===== config.mk =====
export PLATFORM = asap7
export DESIGN_NAME = bmult_share_ctrl
export DESIGN_NICKNAME = d
export VERILOG_FILES = /design/src/rtl/bmult_pkg.sv /design/src/rtl/bmult_share_ctrl_rr_arbiter.sv /design/src/rtl/bmult_share_ctrl.sv
export SDC_FILE = /design/constraint.sdc
export NUM_CORES = 1
export LEC_CHECK = 0
export ABC_AREA = 1
export BUFFER_PORTS_ARGS = -buffer_cell BUFx2_ASAP7_75t_R
export CAP_MARGIN = 20
export CORE_MARGIN = 1.5
export CORE_UTILIZATION = 45
export CORNER = WC
export DETAILED_ROUTE_END_ITERATION = 8
export PLACE_DENSITY = 0.88
export SLEW_MARGIN = 20
export SYNTH_ARGS = -nofsm -noshare
export SYNTH_HDL_FRONTEND = slang
export SYNTH_SLANG_ARGS = --single-unit

===== constraint.sdc =====
# times in ps, capacitances in fF
create_clock -name clk -period 570 [get_ports clk]
set_input_delay 85.5 -clock clk [delete_from_list [all_inputs] [get_ports clk]]
set_output_delay 85.5 -clock clk [all_outputs]
set_load 5 [all_outputs]

===== src/rtl/bmult_pkg.sv =====
// bmult_pkg: shared widths, operand/product types and the in-flight tag record
// Used by bmult_share_ctrl and rr_arbiter. ID_W covers up to 8 requesters.
package bmult_pkg;
  localparam int OP_W = 28;
  localparam int P_W  = 56;
  localparam int ID_W = 3;
  typedef logic [OP_W-1:0] op_t;
  typedef logic [P_W-1:0]  prod_t;
  typedef struct packed {
    logic            valid;
    logic [ID_W-1:0] id;
  } tag_t;
endpackage


===== src/rtl/bmult_share_ctrl_rr_arbiter.sv =====
// rr_arbiter: round-robin one-hot grant with an internal last-grant pointer
// Ports: clk, rst_n (async, active-low); req (requests); advance (commit the
// current grant to the pointer); gnt (one-hot or zero, combinational).
module rr_arbiter
  import bmult_pkg::*;
#(
  parameter int N = 4
) (
  input  logic         clk,
  input  logic         rst_n,
  input  logic [N-1:0] req,
  input  logic         advance,
  output logic [N-1:0] gnt
);
  localparam int IW = (N > 1) ? $clog2(N) : 1;
  logic [IW-1:0] r_last;
  logic [IW-1:0] w_idx;
  logic          w_found;
  // Search starts one past the last winner and wraps, so each requester
  // gets its turn before the same one wins twice.
  always_comb begin
    logic [IW-1:0] j;
    gnt     = '0;
    w_idx   = r_last;
    w_found = 1'b0;
    j       = '0;
    for (int k = 1; k <= N; k++) begin
      j = IW'((int'(r_last) + k) % N);
      if (!w_found && req[j]) begin
        gnt[j]  = 1'b1;
        w_idx   = j;
        w_found = 1'b1;
      end
    end
  end
  always_ff @(posedge clk or negedge rst_n) begin
    if (!rst_n) r_last <= IW'(N - 1);
    else if (advance) r_last <= w_idx;
  end
endmodule


===== src/rtl/bmult_share_ctrl.sv =====
// bmult_share_ctrl: time-shares one pipelined 28x28 multiplier among NREQ requesters
// Ports: clk, rst_n (async, active-low); req_valid/req_ready/req_a/req_b request
// side; rsp_valid/rsp_ready/rsp_p per-requester result side; mult_a/mult_b/mult_p
// to/from the multiplier beside this block; ops_issued wrapping handshake count.
module bmult_share_ctrl
  import bmult_pkg::*;
#(
  parameter int NREQ     = 4,
  parameter int MULT_LAT = 2,
  parameter int CNT_W    = 32
) (
  input  logic                clk,
  input  logic                rst_n,
  input  logic [NREQ-1:0]     req_valid,
  output logic [NREQ-1:0]     req_ready,
  input  op_t  [NREQ-1:0]     req_a,
  input  op_t  [NREQ-1:0]     req_b,
  output logic [NREQ-1:0]     rsp_valid,
  input  logic [NREQ-1:0]     rsp_ready,
  output prod_t [NREQ-1:0]    rsp_p,
  output op_t                 mult_a,
  output op_t                 mult_b,
  input  prod_t               mult_p,
  output logic [CNT_W-1:0]    ops_issued
);
  logic [NREQ-1:0]  r_busy;
  logic [NREQ-1:0]  r_rsp_valid;
  prod_t [NREQ-1:0] r_rsp_p;
  tag_t             r_tag [MULT_LAT];
  logic [CNT_W-1:0] r_cnt;
  logic [NREQ-1:0]  w_elig;
  logic [NREQ-1:0]  w_gnt;
  logic             w_any;
  logic [ID_W-1:0]  w_gid;
  op_t              w_a;
  op_t              w_b;
  tag_t             w_last;
  // A busy requester already owns an operation in flight or a held result,
  // which is what keeps its single result register from being overwritten.
  assign w_elig = req_valid & ~r_busy;
  assign w_any  = |w_gnt;
  assign w_last = r_tag[MULT_LAT-1];
  rr_arbiter #(.N(NREQ)) u_arb (
    .clk     (clk),
    .rst_n   (rst_n),
    .req     (w_elig),
    .advance (w_any),
    .gnt     (w_gnt)
  );
  always_comb begin
    w_gid = '0;
    w_a   = '0;
    w_b   = '0;
    for (int i = 0; i < NREQ; i++) begin
      if (w_gnt[i]) begin
        w_gid = ID_W'(i);
        w_a   = req_a[i];
        w_b   = req_b[i];
      end
    end
  end
  always_ff @(posedge clk or negedge rst_n) begin
    if (!rst_n) begin
      for (int s = 0; s < MULT_LAT; s++) r_tag[s] <= '0;
      r_busy      <= '0;
      r_rsp_valid <= '0;
      r_rsp_p     <= '0;
      r_cnt       <= '0;
    end else begin
      r_tag[0] <= {w_any, w_gid};
      for (int s = 1; s < MULT_LAT; s++) r_tag[s] <= r_tag[s-1];
      r_cnt <= r_cnt + CNT_W'(w_any);
      // Capture and rsp handshake for the same id never coincide: the owner
      // stays busy until its result is taken, so it cannot have a second tag.
      for (int i = 0; i < NREQ; i++) begin
        if (w_last.valid && w_last.id == ID_W'(i)) begin
          r_rsp_p[i]     <= mult_p;
          r_rsp_valid[i] <= 1'b1;
        end else if (rsp_ready[i]) begin
          r_rsp_valid[i] <= 1'b0;
        end
        if (w_gnt[i]) r_busy[i] <= 1'b1;
        else if (r_rsp_valid[i] && rsp_ready[i]) r_busy[i] <= 1'b0;
      end
    end
  end
  assign req_ready  = w_gnt;
  assign rsp_valid  = r_rsp_valid;
  assign rsp_p      = r_rsp_p;
  assign mult_a     = w_a;
  assign mult_b     = w_b;
  assign ops_issued = r_cnt;
endmodule


==> out/metrics.yaml, run 1 <==
layout:
  multi_input_area_um2: 102
  final_cell_area_um2: 314
  area_growth_pct: 33.9
  nets: 3063
  regArea_um2: 103
  n_antenna_cell: 0
  fillers: 2055
  stdcell_count: 2948
  drive_gt1_frac: 0.332
synthesis:
  synth_area_leaders: "DFFASRHQNx1 44%, AOI21x1 12%, NOR2x1 11%"
  ys_async_sr_fraction: 1.00
  synth_top_flop_cell: "DFFASRHQNx1"
  synth_cell_type_count: 31
  syn_area_per_cell_um2: 0.129
  yosys.area.top_type: "DFFASRHQNx1"
  synthCells: 1809
  ys_warn_count: 1
  ys_ff_latch: 272
  synthTopCellsByCount: "452 x INVx1, 303 x NOR2x1, 272 x DFFASRHQNx1"
  yosysMostFrequentCell: "INVx1"
  synth_top_area_frac: 0.440
  ys_seq_area_frac: 0.440
  synth_area_um2: 234
run_status:
  violations: "setup timing"
  status: "finished with violations"
timing:
  setup_viol: 68
  setup_ws_ps: -216
  rsz0062_at_grt: "true"
  skew_ps: 13.5
  slew_headroom: 0.274
  slew_viol_final: 0
  fin_crit_sh: 1.38
  clock.fmax_mhz: 1270
  period_needed_ps: 786
  worst_pin_slew_ps: 232
  hold_viol_final: 0
die:
  initial_core_util: 0.453
  pin_count: 610
  num_rows: 84
  dieWidth_um: 25.8
  die_y_um: 25.8
  dieArea_um2: 666
  coreArea_um2: 517
cts:
  root_buffer: "BUFx8"
  clock_sinks: 272
  cts_tree: "built"
  clk_pin_slew_worst_paths_ps: 26
  insertion_delay_ps: 124
  htreeDepth: 1
  cts.path.max_buffers: 3
  cts_buffers: 16
setup_path:
  crit_chain: "BUFx6f > XOR2x2 > OAI21x1 > NAND2x2 > NAND3x1 > OR3x1 > BUFx6f > BUFx2 > AOI21x1 > AOI21x1 > NAND2x2 > BUFx2"
  crit_type: "reg2out"
  critPathSlowestCell: "DFFASRHQNx1"
  cp.arrival_ps: 701
  critical-path-top-delay-family: "buffers and inverters"
  reg2regPathDepth: 14
  crit_path_max_fanout: 12
  crit_buf_inv: 4
  cp-start-kind: "register"
  worstSetupEndpointType: "output port"
  critical-path-max-stage-delay_ps: 108
  worst-path-stages: 12
  worstPathRequired_ps: 485
placed_design:
  place_area_um2: 295
  dpl_worst_slack_ps: -85.3
  gp_congestion: 0.635
  dp_hpwl_mm: 5.41
  port_buffers: 609
  dp_cells: 2850
route:
  dr.pass1.iters: 4
  via_per_inst: 6.68
  drc: 0
  wl_mm: 6.94
  first_iter_violations: 408
  via_count: 19700
  ant_nets: 0
  wl_per_cell_um: 2.35
pwr:
  power_density_nw_per_um2: 13200
  power.leakage_nw: 3270
  totalPowerFinal_mw: 4.14
  ir_drop_v: 0.00465
global_routing:
  m2_usage: 0.241
  grt_max_degree: 95
  grt.m3_usage: 0.248
  grtUsageTotal: 0.121
  use_m4: 0.0702
  gr-total-overflow: 0
  grt_pass1_wl_mm: 10.5
  top_usage_layer: "M3"
  grt_pass1_vias: 18600
job:
  max-cap-violations: 0
min_path:
  hold_class: "in2async"
[registers in the layout, indices dropped and copies added, names as in the netlist]
register	cells
u_arb.r_last	2
ops_issued	32
r_busy	4
r_tag	6
rsp_p	224
rsp_valid	4
[cell families (layout without fill, tap and decap cells)]
kind of cell	count (synthesis)	after routing	share of synthesized area
simple gates	463	464	0.189
xor+xnor	35	35	0.0240
buf+inv	555	1254	0.135
other cells	1	272	0.000187
flops	272	272	0.440
compound gates	483	483	0.211
[cells in the final DEF, fill, tap and decap left out, types with 2 or more instances in the layout]
cell	count
NOR3x1	2
NAND2x2	64
BUFx3	10
XOR2x2	34
BUFx10	3
OA21x2	2
NAND3x1	11
BUFx2	658
AND2x2	7
INVx3	2
OR3x1	6
INVx2	2
OR2x2	4
NOR2x1	301
DFFASRHQNx1	272
BUFx8	6
BUFx12f	7
INVx1	450
AND5x1	3
NOR2x2	5
BUFx5	8
BUFx16f	14
NOR3x2	4
AND3x1	26
NAND2x1	22
AO21x1	237
INVx4	2
AOI21x1	234
AND4x1	6
TIEHIx1	272
OAI21x1	8
BUFx6f	87
OR4x1	2
[final timing paths]
kind	startpoint	to	slack [ps]
hold / removal	rst_n	rsp_p[136]$_DFFE_PN0P_	2
min in group clk	mult_p[43]	rsp_p[211]$_DFFE_PN0P_	3
max in group asynchronous	rst_n	rsp_p[122]$_DFFE_PN0P_	361
setup / recovery	u_arb.r_last[0]$_DFFE_PN1P_	mult_b[0]	-216
setup reg to reg	u_arb.r_last[0]$_DFFE_PN1P_	r_tag[4]$_DFF_PN0_	-69
hold reg to reg	r_tag[7]$_DFF_PN0_	r_tag[3]$_DFF_PN0_	63
[power by group]
part	internal [mW]	switching [mW]	total (mW)
Sequential	0.724	0.153	0.877
Clock	0.159	0.155	0.314
Combinational	1.23	1.72	2.95
[layout make-up]
type,count,area share
clock buffers,20,0.0170
clock inverters,5,0.00316
inverters,454,0.0637
multi-input cells,982,0.324
flip-flops and latches,272,0.329
well taps,168,0.0156
tie cells,272,0.0379
repair buffers,775,0.209
[per-stage QoR]
step / hold WS [ps] / utilization / TNS, ps
finish: 2.43 / 0.607 / -12167
global route: 1.54 / 0.607 / -14269
CTS: 0.715 / 0.602 / -12233
detailed placement: 68.1 / 0.570 / -4640
global placement: 68.3 / 0.570 / -3927
floorplan: 42.7 / - / -1882
[layer usage]
metal,share of wire,routed length [um],vias to the layer above
M7,0,0,-
M6,0.0013,9,2
M5,0.050,344,8
M4,0.18,1260,367
M3,0.48,3340,1989
M2,0.28,1980,10200
M1,-,-,7090
[what timing repair did]
action | CTS | global route
resized for setup | 182 | 36
pin swaps | 66 | 14
hold endpoints to repair | 221 | 6
hold buffers | 53 | 5
setup endpoints to repair | 82 | 91
setup buffers | 4 | 3
gates cloned | 6 | 0
Note: power is estimated with default switching activity, not from simulation.
==> inputs of run 2 (changes only) <==
--- a/config.mk
+++ b/config.mk
@@ -6,13 +6,13 @@
 export NUM_CORES = 1
 export LEC_CHECK = 0
 export ABC_AREA = 1
-export BUFFER_PORTS_ARGS = -buffer_cell BUFx2_ASAP7_75t_R
 export CAP_MARGIN = 20
 export CORE_MARGIN = 1.5
 export CORE_UTILIZATION = 45
 export CORNER = WC
 export DETAILED_ROUTE_END_ITERATION = 8
-export PLACE_DENSITY = 0.88
+export DONT_BUFFER_PORTS = 1
+export PLACE_DENSITY = 0.76
 export SLEW_MARGIN = 20
 export SYNTH_ARGS = -nofsm -noshare
 export SYNTH_HDL_FRONTEND = slang
==> constraint.sdc (replaced) <==
# times in ps, capacitances in fF
create_clock -name clk -period 570 [get_ports clk]
set_input_delay 85.5 -clock clk [delete_from_list [all_inputs] [get_ports clk]]
set_output_delay 85.5 -clock clk [all_outputs]
set_load 2 [all_outputs]
==> run 2 against run 1 <==
  * The flow still finishes with violations (setup timing)
  * Combinational power down 34%
  * Maximum frequency up 4.7%
  * Clock-buffer cell count up 1
  * Flip-flop and latch count unchanged
  * Setup slack better by 35 ps
  * Worst hold slack better by 1.5 ps
  * Wire length down 7.7%
==> out/metrics.yaml, run 2 (synthesis gave the netlist of run 1 again) <==
setup_path:
  worstSetupEndpointType: "output port"
  critPathSlowestCell: "DFFASRHQNx1"
  cp.arrival_ps: 665
  crit_chain: "BUFx6f > XOR2x2 > OAI21x1 > NAND2x2 > NAND2x2 > NOR2x2 > INVx3 > NOR2x2 > NOR2x2 > BUFx6f > AOI21x1 > AOI21x1 > NAND2x1"
  worstPathRequired_ps: 485
  cp-start-kind: "register"
  critical-path-top-delay-family: "simple AND/OR/NAND/NOR gates"
  crit_type: "reg2out"
  crit_buf_inv: 3
  r2r_slack_ps: -25
  cp_common_cell: "NOR2x2"
  crit_path_max_fanout: 8
  critical-path-max-stage-delay_ps: 93
die:
  pin_count: 610
  die_y_um: 25.8
  dieArea_um2: 666
  num_rows: 84
  initial_core_util: 0.453
  coreArea_um2: 517
  dieWidth_um: 25.8
timing:
  worst_pin_slew_ps: 244
  rsz0062_at_grt: "true"
  whs_ps: 3.94
  clock.fmax_mhz: 1330
  slew_headroom: 0.237
  hold_viol_final: 0
  skew_ps: 10.8
  fin_crit_sh: 1.32
  setup_viol: 67
  period_needed_ps: 751
  slew_viol_final: 0
  setup_ws_ps: -181
cts:
  cts_buffers: 16
  htreeDepth: 1
  clk_pin_slew_worst_paths_ps: 27
  insertion_delay_ps: 121
  cts.path.max_buffers: 3
  root_buffer: "BUFx8"
  clock_sinks: 272
  cts_tree: "built"
global_routing:
  grtUsageTotal: 0.109
  grt_pass1_vias: 15500
  grt_pass1_wl_mm: 9.34
  grt_max_degree: 273
  gr-total-overflow: 0
layout:
  fillers: 2287
  stdcell_count: 2399
  drive_gt1_frac: 0.160
  largest_reg_flops: 224
  final_cell_area_um2: 269
  layout_commonest_cell: "INVx1"
  n_antenna_cell: 0
  nets: 2512
  area_growth_pct: 15.0
  final_cell_mix: "450 x INVx1, 300 x NOR2x1, 272 x DFFASRHQNx1, 272 x TIEHIx1, 237 x AO21x1"
pwr:
  power_density_nw_per_um2: 11700
  p_int_mw: 1.65
  power.leakage_nw: 2580
  swShare: 0.473
  combPwrFrac: 0.618
  clockPowerShare: 0.102
  switchingPower_mw: 1.49
  totalPowerFinal_mw: 3.14
  seqPwrFrac: 0.280
  ir_drop_v: 0.00438
route:
  via_count: 17200
  first_iter_violations: 423
  wl_per_cell_um: 2.67
  drc: 0
  ant_nets: 0
  dr.pass1.iters: 4
  via_per_inst: 7.17
  wl_mm: 6.41
placed_design:
  dp_hpwl_mm: 4.92
  place_area_um2: 247
  dp_cells: 2221
  gp_congestion: 0.640
  port_buffers: 0
run_status:
  violations: "setup timing"
  status: "finished with violations"
job:
  max-cap-violations: 0
min_path:
  hold_class: "in2reg"
run 2: changes by cell type in the layout (fill, tap and decap cells not counted), sizes merged:
cell,before,now
BUF,795,245
CKINVDC,2,1
INV,457,459
run 2: metal layers:
| metal | vias to the layer above | GRT usage | routed length, um |
|---|---|---|---|
| M4 | 353 | 0.0582 | 1070 |
| M6 | 0 | 0 | 0 |
| M5 | 2 | 0.0381 | 416 |
| M2 | 9090 | 0.219 | 1880 |
| M1 | 5988 | - | - |
| M7 | - | 0 | 0 |
| M3 | 1758 | 0.221 | 3040 |
run 2: timing repair:
item | in CTS | in global routing
hold endpoints to repair | 504 | 153
cloned | 7 | 3
hold buffers | 89 | 37
setup buffers | 7 | 4
gates resized for setup | 46 | 33
endpoints found under the setup margin | 74 | 88
pin swaps | 18 | 35
run 2: final timing paths:
| path | from | cells past startpoint | end |
|---|---|---|---|
| worst max-delay path | u_arb.r_last[0]$_DFFE_PN1P_ | 13 | mult_a[27] |
| worst min-delay path | mult_p[0] | 2 | rsp_p[0]$_DFFE_PN0P_ |
| worst max register to register | u_arb.r_last[0]$_DFFE_PN1P_ | 13 | r_tag[4]$_DFF_PN0_ |
| worst min register to register | r_tag[5]$_DFF_PN0_ | 1 | r_tag[1]$_DFF_PN0_ |
| max in group asynchronous | rst_n | 4 | r_busy[2]$_DFFE_PN0P_ |
| min in group asynchronous | rst_n | 3 | rsp_p[83]$_DFFE_PN0P_ |
run 2: power by group through the flow:
stage | registers, mW | clock network [mW] | logic (mW)
after global routing | 0.891 | 0.337 | 2.03
after floorplan | 0.857 | 0 | 1.62
after CTS | 0.877 | 0.323 | 1.89
after global placement | 0.879 | 0 | 1.77
final | 0.879 | 0.320 | 1.94
after detailed placement | 0.883 | 0 | 1.79
run 2: metrics by stage:
stage | setup WS [ps] | utilization | TNS, ps
floorplan | -31.4 | - | -1272
finish | -181 | 0.521 | -10106
global placement | -31.0 | 0.478 | -1394
global route | -196 | 0.521 | -11639
detailed placement | -41.3 | 0.478 | -2038
CTS | -169 | 0.509 | -9868
run 2: cell type report:
class / instances / area [um2] / share of cell area
clock buffers: 21 / 5.64 / 0.0210
clock inverters: 6 / 0.787 / 0.00292
inverters: 454 / 20.0 / 0.0741
multi-input cells: 982 / 101 / 0.375
flip-flops and latches: 272 / 103 / 0.383
well taps: 168 / 4.90 / 0.0182
tie cells: 272 / 11.9 / 0.0442
repair buffers: 224 / 22.1 / 0.0821
==> inputs of run 3 (changes only) <==
--- a/config.mk
+++ b/config.mk
@@ -6,12 +6,11 @@
 export NUM_CORES = 1
 export LEC_CHECK = 0
 export ABC_AREA = 1
-export CAP_MARGIN = 20
-export CORE_MARGIN = 1.5
 export CORE_UTILIZATION = 45
 export CORNER = WC
 export DETAILED_ROUTE_END_ITERATION = 8
 export DONT_BUFFER_PORTS = 1
+export GPL_ROUTABILITY_DRIVEN = 0
 export PLACE_DENSITY = 0.76
 export SLEW_MARGIN = 20
 export SYNTH_ARGS = -nofsm -noshare
==> run 3 against run 2 <==
  * The flow still finishes with violations (setup timing)
  * Worst hold slack gained 2.7 ps
  * Register-to-register slack lost 5 ps
  * Clock-buffer cell count grew 2
  * Clock skew shrank 0.12 ps
==> out/metrics.yaml, run 3 (synthesis gave the netlist of run 1 again) <==
run_status:
  status: "finished with violations"
  violations: "setup timing"
placed_design:
  port_buffers: 0
  dp_hpwl_mm: 4.59
  dpl_worst_slack_ps: -52.5
timing:
  setup_ws_ps: -174
  skew_ps: 10.6
  slew_headroom: 0.146
  slew_viol_final: 0
  fin_tns_setup_ps: -9733
  fin_crit_sh: 1.30
  clock.fmax_mhz: 1340
  period_needed_ps: 744
  worst_pin_slew_ps: 273
  hold_viol_final: 0
  setup_viol: 76
  rsz0062_at_grt: "true"
setup_path:
  critical-path-max-stage-delay_ps: 99
  worstPathRequired_ps: 485
  crit_type: "reg2out"
  critPathSlowestCell: "DFFASRHQNx1"
  cp-start-kind: "register"
  crit_path_max_fanout: 24
  cp.arrival_ps: 658
  worstSetupEndpointType: "output port"
  cp_common_cell: "NAND2x2"
  crit_chain: "BUFx6f > XOR2x2 > OAI21x1 > NAND2x2 > NAND2x2 > NOR2x2 > INVx2 > NOR2x1 > NOR2x2 > BUFx12f > AOI21x1 > AOI21x1 > NAND2x2"
  reg2regPathDepth: 13
layout:
  largest_reg_flops: 224
  drive_gt1_frac: 0.153
  n_antenna_cell: 0
  area_growth_pct: 14.0
  layout_commonest_cell: "INVx1"
  nets: 2503
  final_cell_mix: "451 x INVx1, 302 x NOR2x1, 272 x DFFASRHQNx1, 272 x TIEHIx1, 237 x AO21x1"
pwr:
  p_int_mw: 1.63
  seqPwrFrac: 0.285
  power.leakage_nw: 2530
  power_density_nw_per_um2: 11600
  swShare: 0.472
  clockPowerShare: 0.108
  combPwrFrac: 0.607
  switchingPower_mw: 1.46
  ir_drop_v: 0.00427
  totalPowerFinal_mw: 3.09
die:
  pin_count: 610
  dieWidth_um: 24.8
  initial_core_util: 0.454
  coreArea_um2: 516
  die_y_um: 24.8
  num_rows: 84
  dieArea_um2: 616
cts:
  htreeDepth: 1
  clk_pin_slew_worst_paths_ps: 22
  cts.path.max_buffers: 3
  cts_tree: "built"
  insertion_delay_ps: 120
  root_buffer: "BUFx8"
  cts_buffers: 17
  clock_sinks: 272
job:
  max-cap-violations: 0
min_path:
  holdPathStages: 2
  hold_class: "in2reg"
route:
  ant_nets: 0
  wl_per_cell_um: 2.50
  first_iter_violations: 335
  wl_mm: 5.97
  drc: 0
  via_per_inst: 7.06
  dr.pass1.iters: 5
  via_count: 16900
global_routing:
  gr-total-overflow: 0
  grt_pass1_wl_mm: 8.88
  grt_max_degree: 273
  grt_pass1_vias: 15600
  grtUsageTotal: 0.112
run 3: changes by cell type in the layout (fill, tap and decap cells not counted), sizes merged:
cell | previous run | this run
BUF | 245 | 238
NOR2 | 306 | 305
run 3: worst paths after layout:
path | startpoint | end | slack [ps]
max | u_arb.r_last[0]$_DFFE_PN1P_ | mult_a[19] | -174
min reg2reg | r_tag[7]$_DFF_PN0_ | r_tag[3]$_DFF_PN0_ | 61
min in group asynchronous | rst_n | rsp_p[87]$_DFFE_PN0P_ | 11
min | mult_p[20] | rsp_p[188]$_DFFE_PN0P_ | 7
max in group asynchronous | rst_n | u_arb.r_last[0]$_DFFE_PN1P_ | 256
max reg2reg | u_arb.r_last[0]$_DFFE_PN1P_ | ops_issued[29]$_DFF_PN0_ | -30
run 3: critical path: cells and delay by family, from the launching register on:
family                 cells  cell delay (ps)
flip-flops                 1               99
AO/OA/AOI/OAI              3               88
XOR/XNOR                   1               61
buffers and inverters      3              104
AND/OR/NAND/NOR            6              164
run 3: metrics by stage:
stage | std cells | hold WS [ps] | utilization | instance area, um2
2_1_floorplan | 2080 | 42.7 | - | 246
3_3_place_gp | 2224 | 62.3 | 0.480 | 247
3_5_place_dp | 2224 | 62.7 | 0.480 | 247
6_report | 2391 | 6.59 | 0.518 | 267
5_1_grt | 2391 | 0.0989 | 0.518 | 267
4_1_cts | 2347 | -66.4 | 0.510 | 263
run 3: repair_timing:
action,4_1_cts,5_1_grt
hold buffers,85,40
gates resized for setup,33,2
endpoints found under the hold margin,504,247
setup buffers,6,2
cloned,3,0
pin swaps,6,11
endpoints found under the setup margin,87,92
run 3: final cells by class:
cell class	instances	area, um2
Timing Repair Buffer	215	20.3
Clock buffer	23	5.92
Tie cell	272	11.9
Fill cell	2316	249
Inverter	454	19.9
Sequential cell	272	103
Multi-Input combinational cell	981	100
Tap cell	168	4.90
Clock inverter	6	0.889
run 3: layer usage:
metal	global-route usage	wire length, um
M5	0.0392	370
M7	0	0
M3	0.223	2830
M4	0.0561	998
M6	0	1
M2	0.231	1770
run 3: power by group through the flow:
stage / Sequential (mW) / Clock, mW / Combinational (mW)
global route: 0.891 / 0.351 / 1.96
detailed placement: 0.883 / 0 / 1.76
finish: 0.881 / 0.333 / 1.88
global placement: 0.880 / 0 / 1.74
CTS: 0.878 / 0.336 / 1.86
floorplan: 0.857 / 0 / 1.62
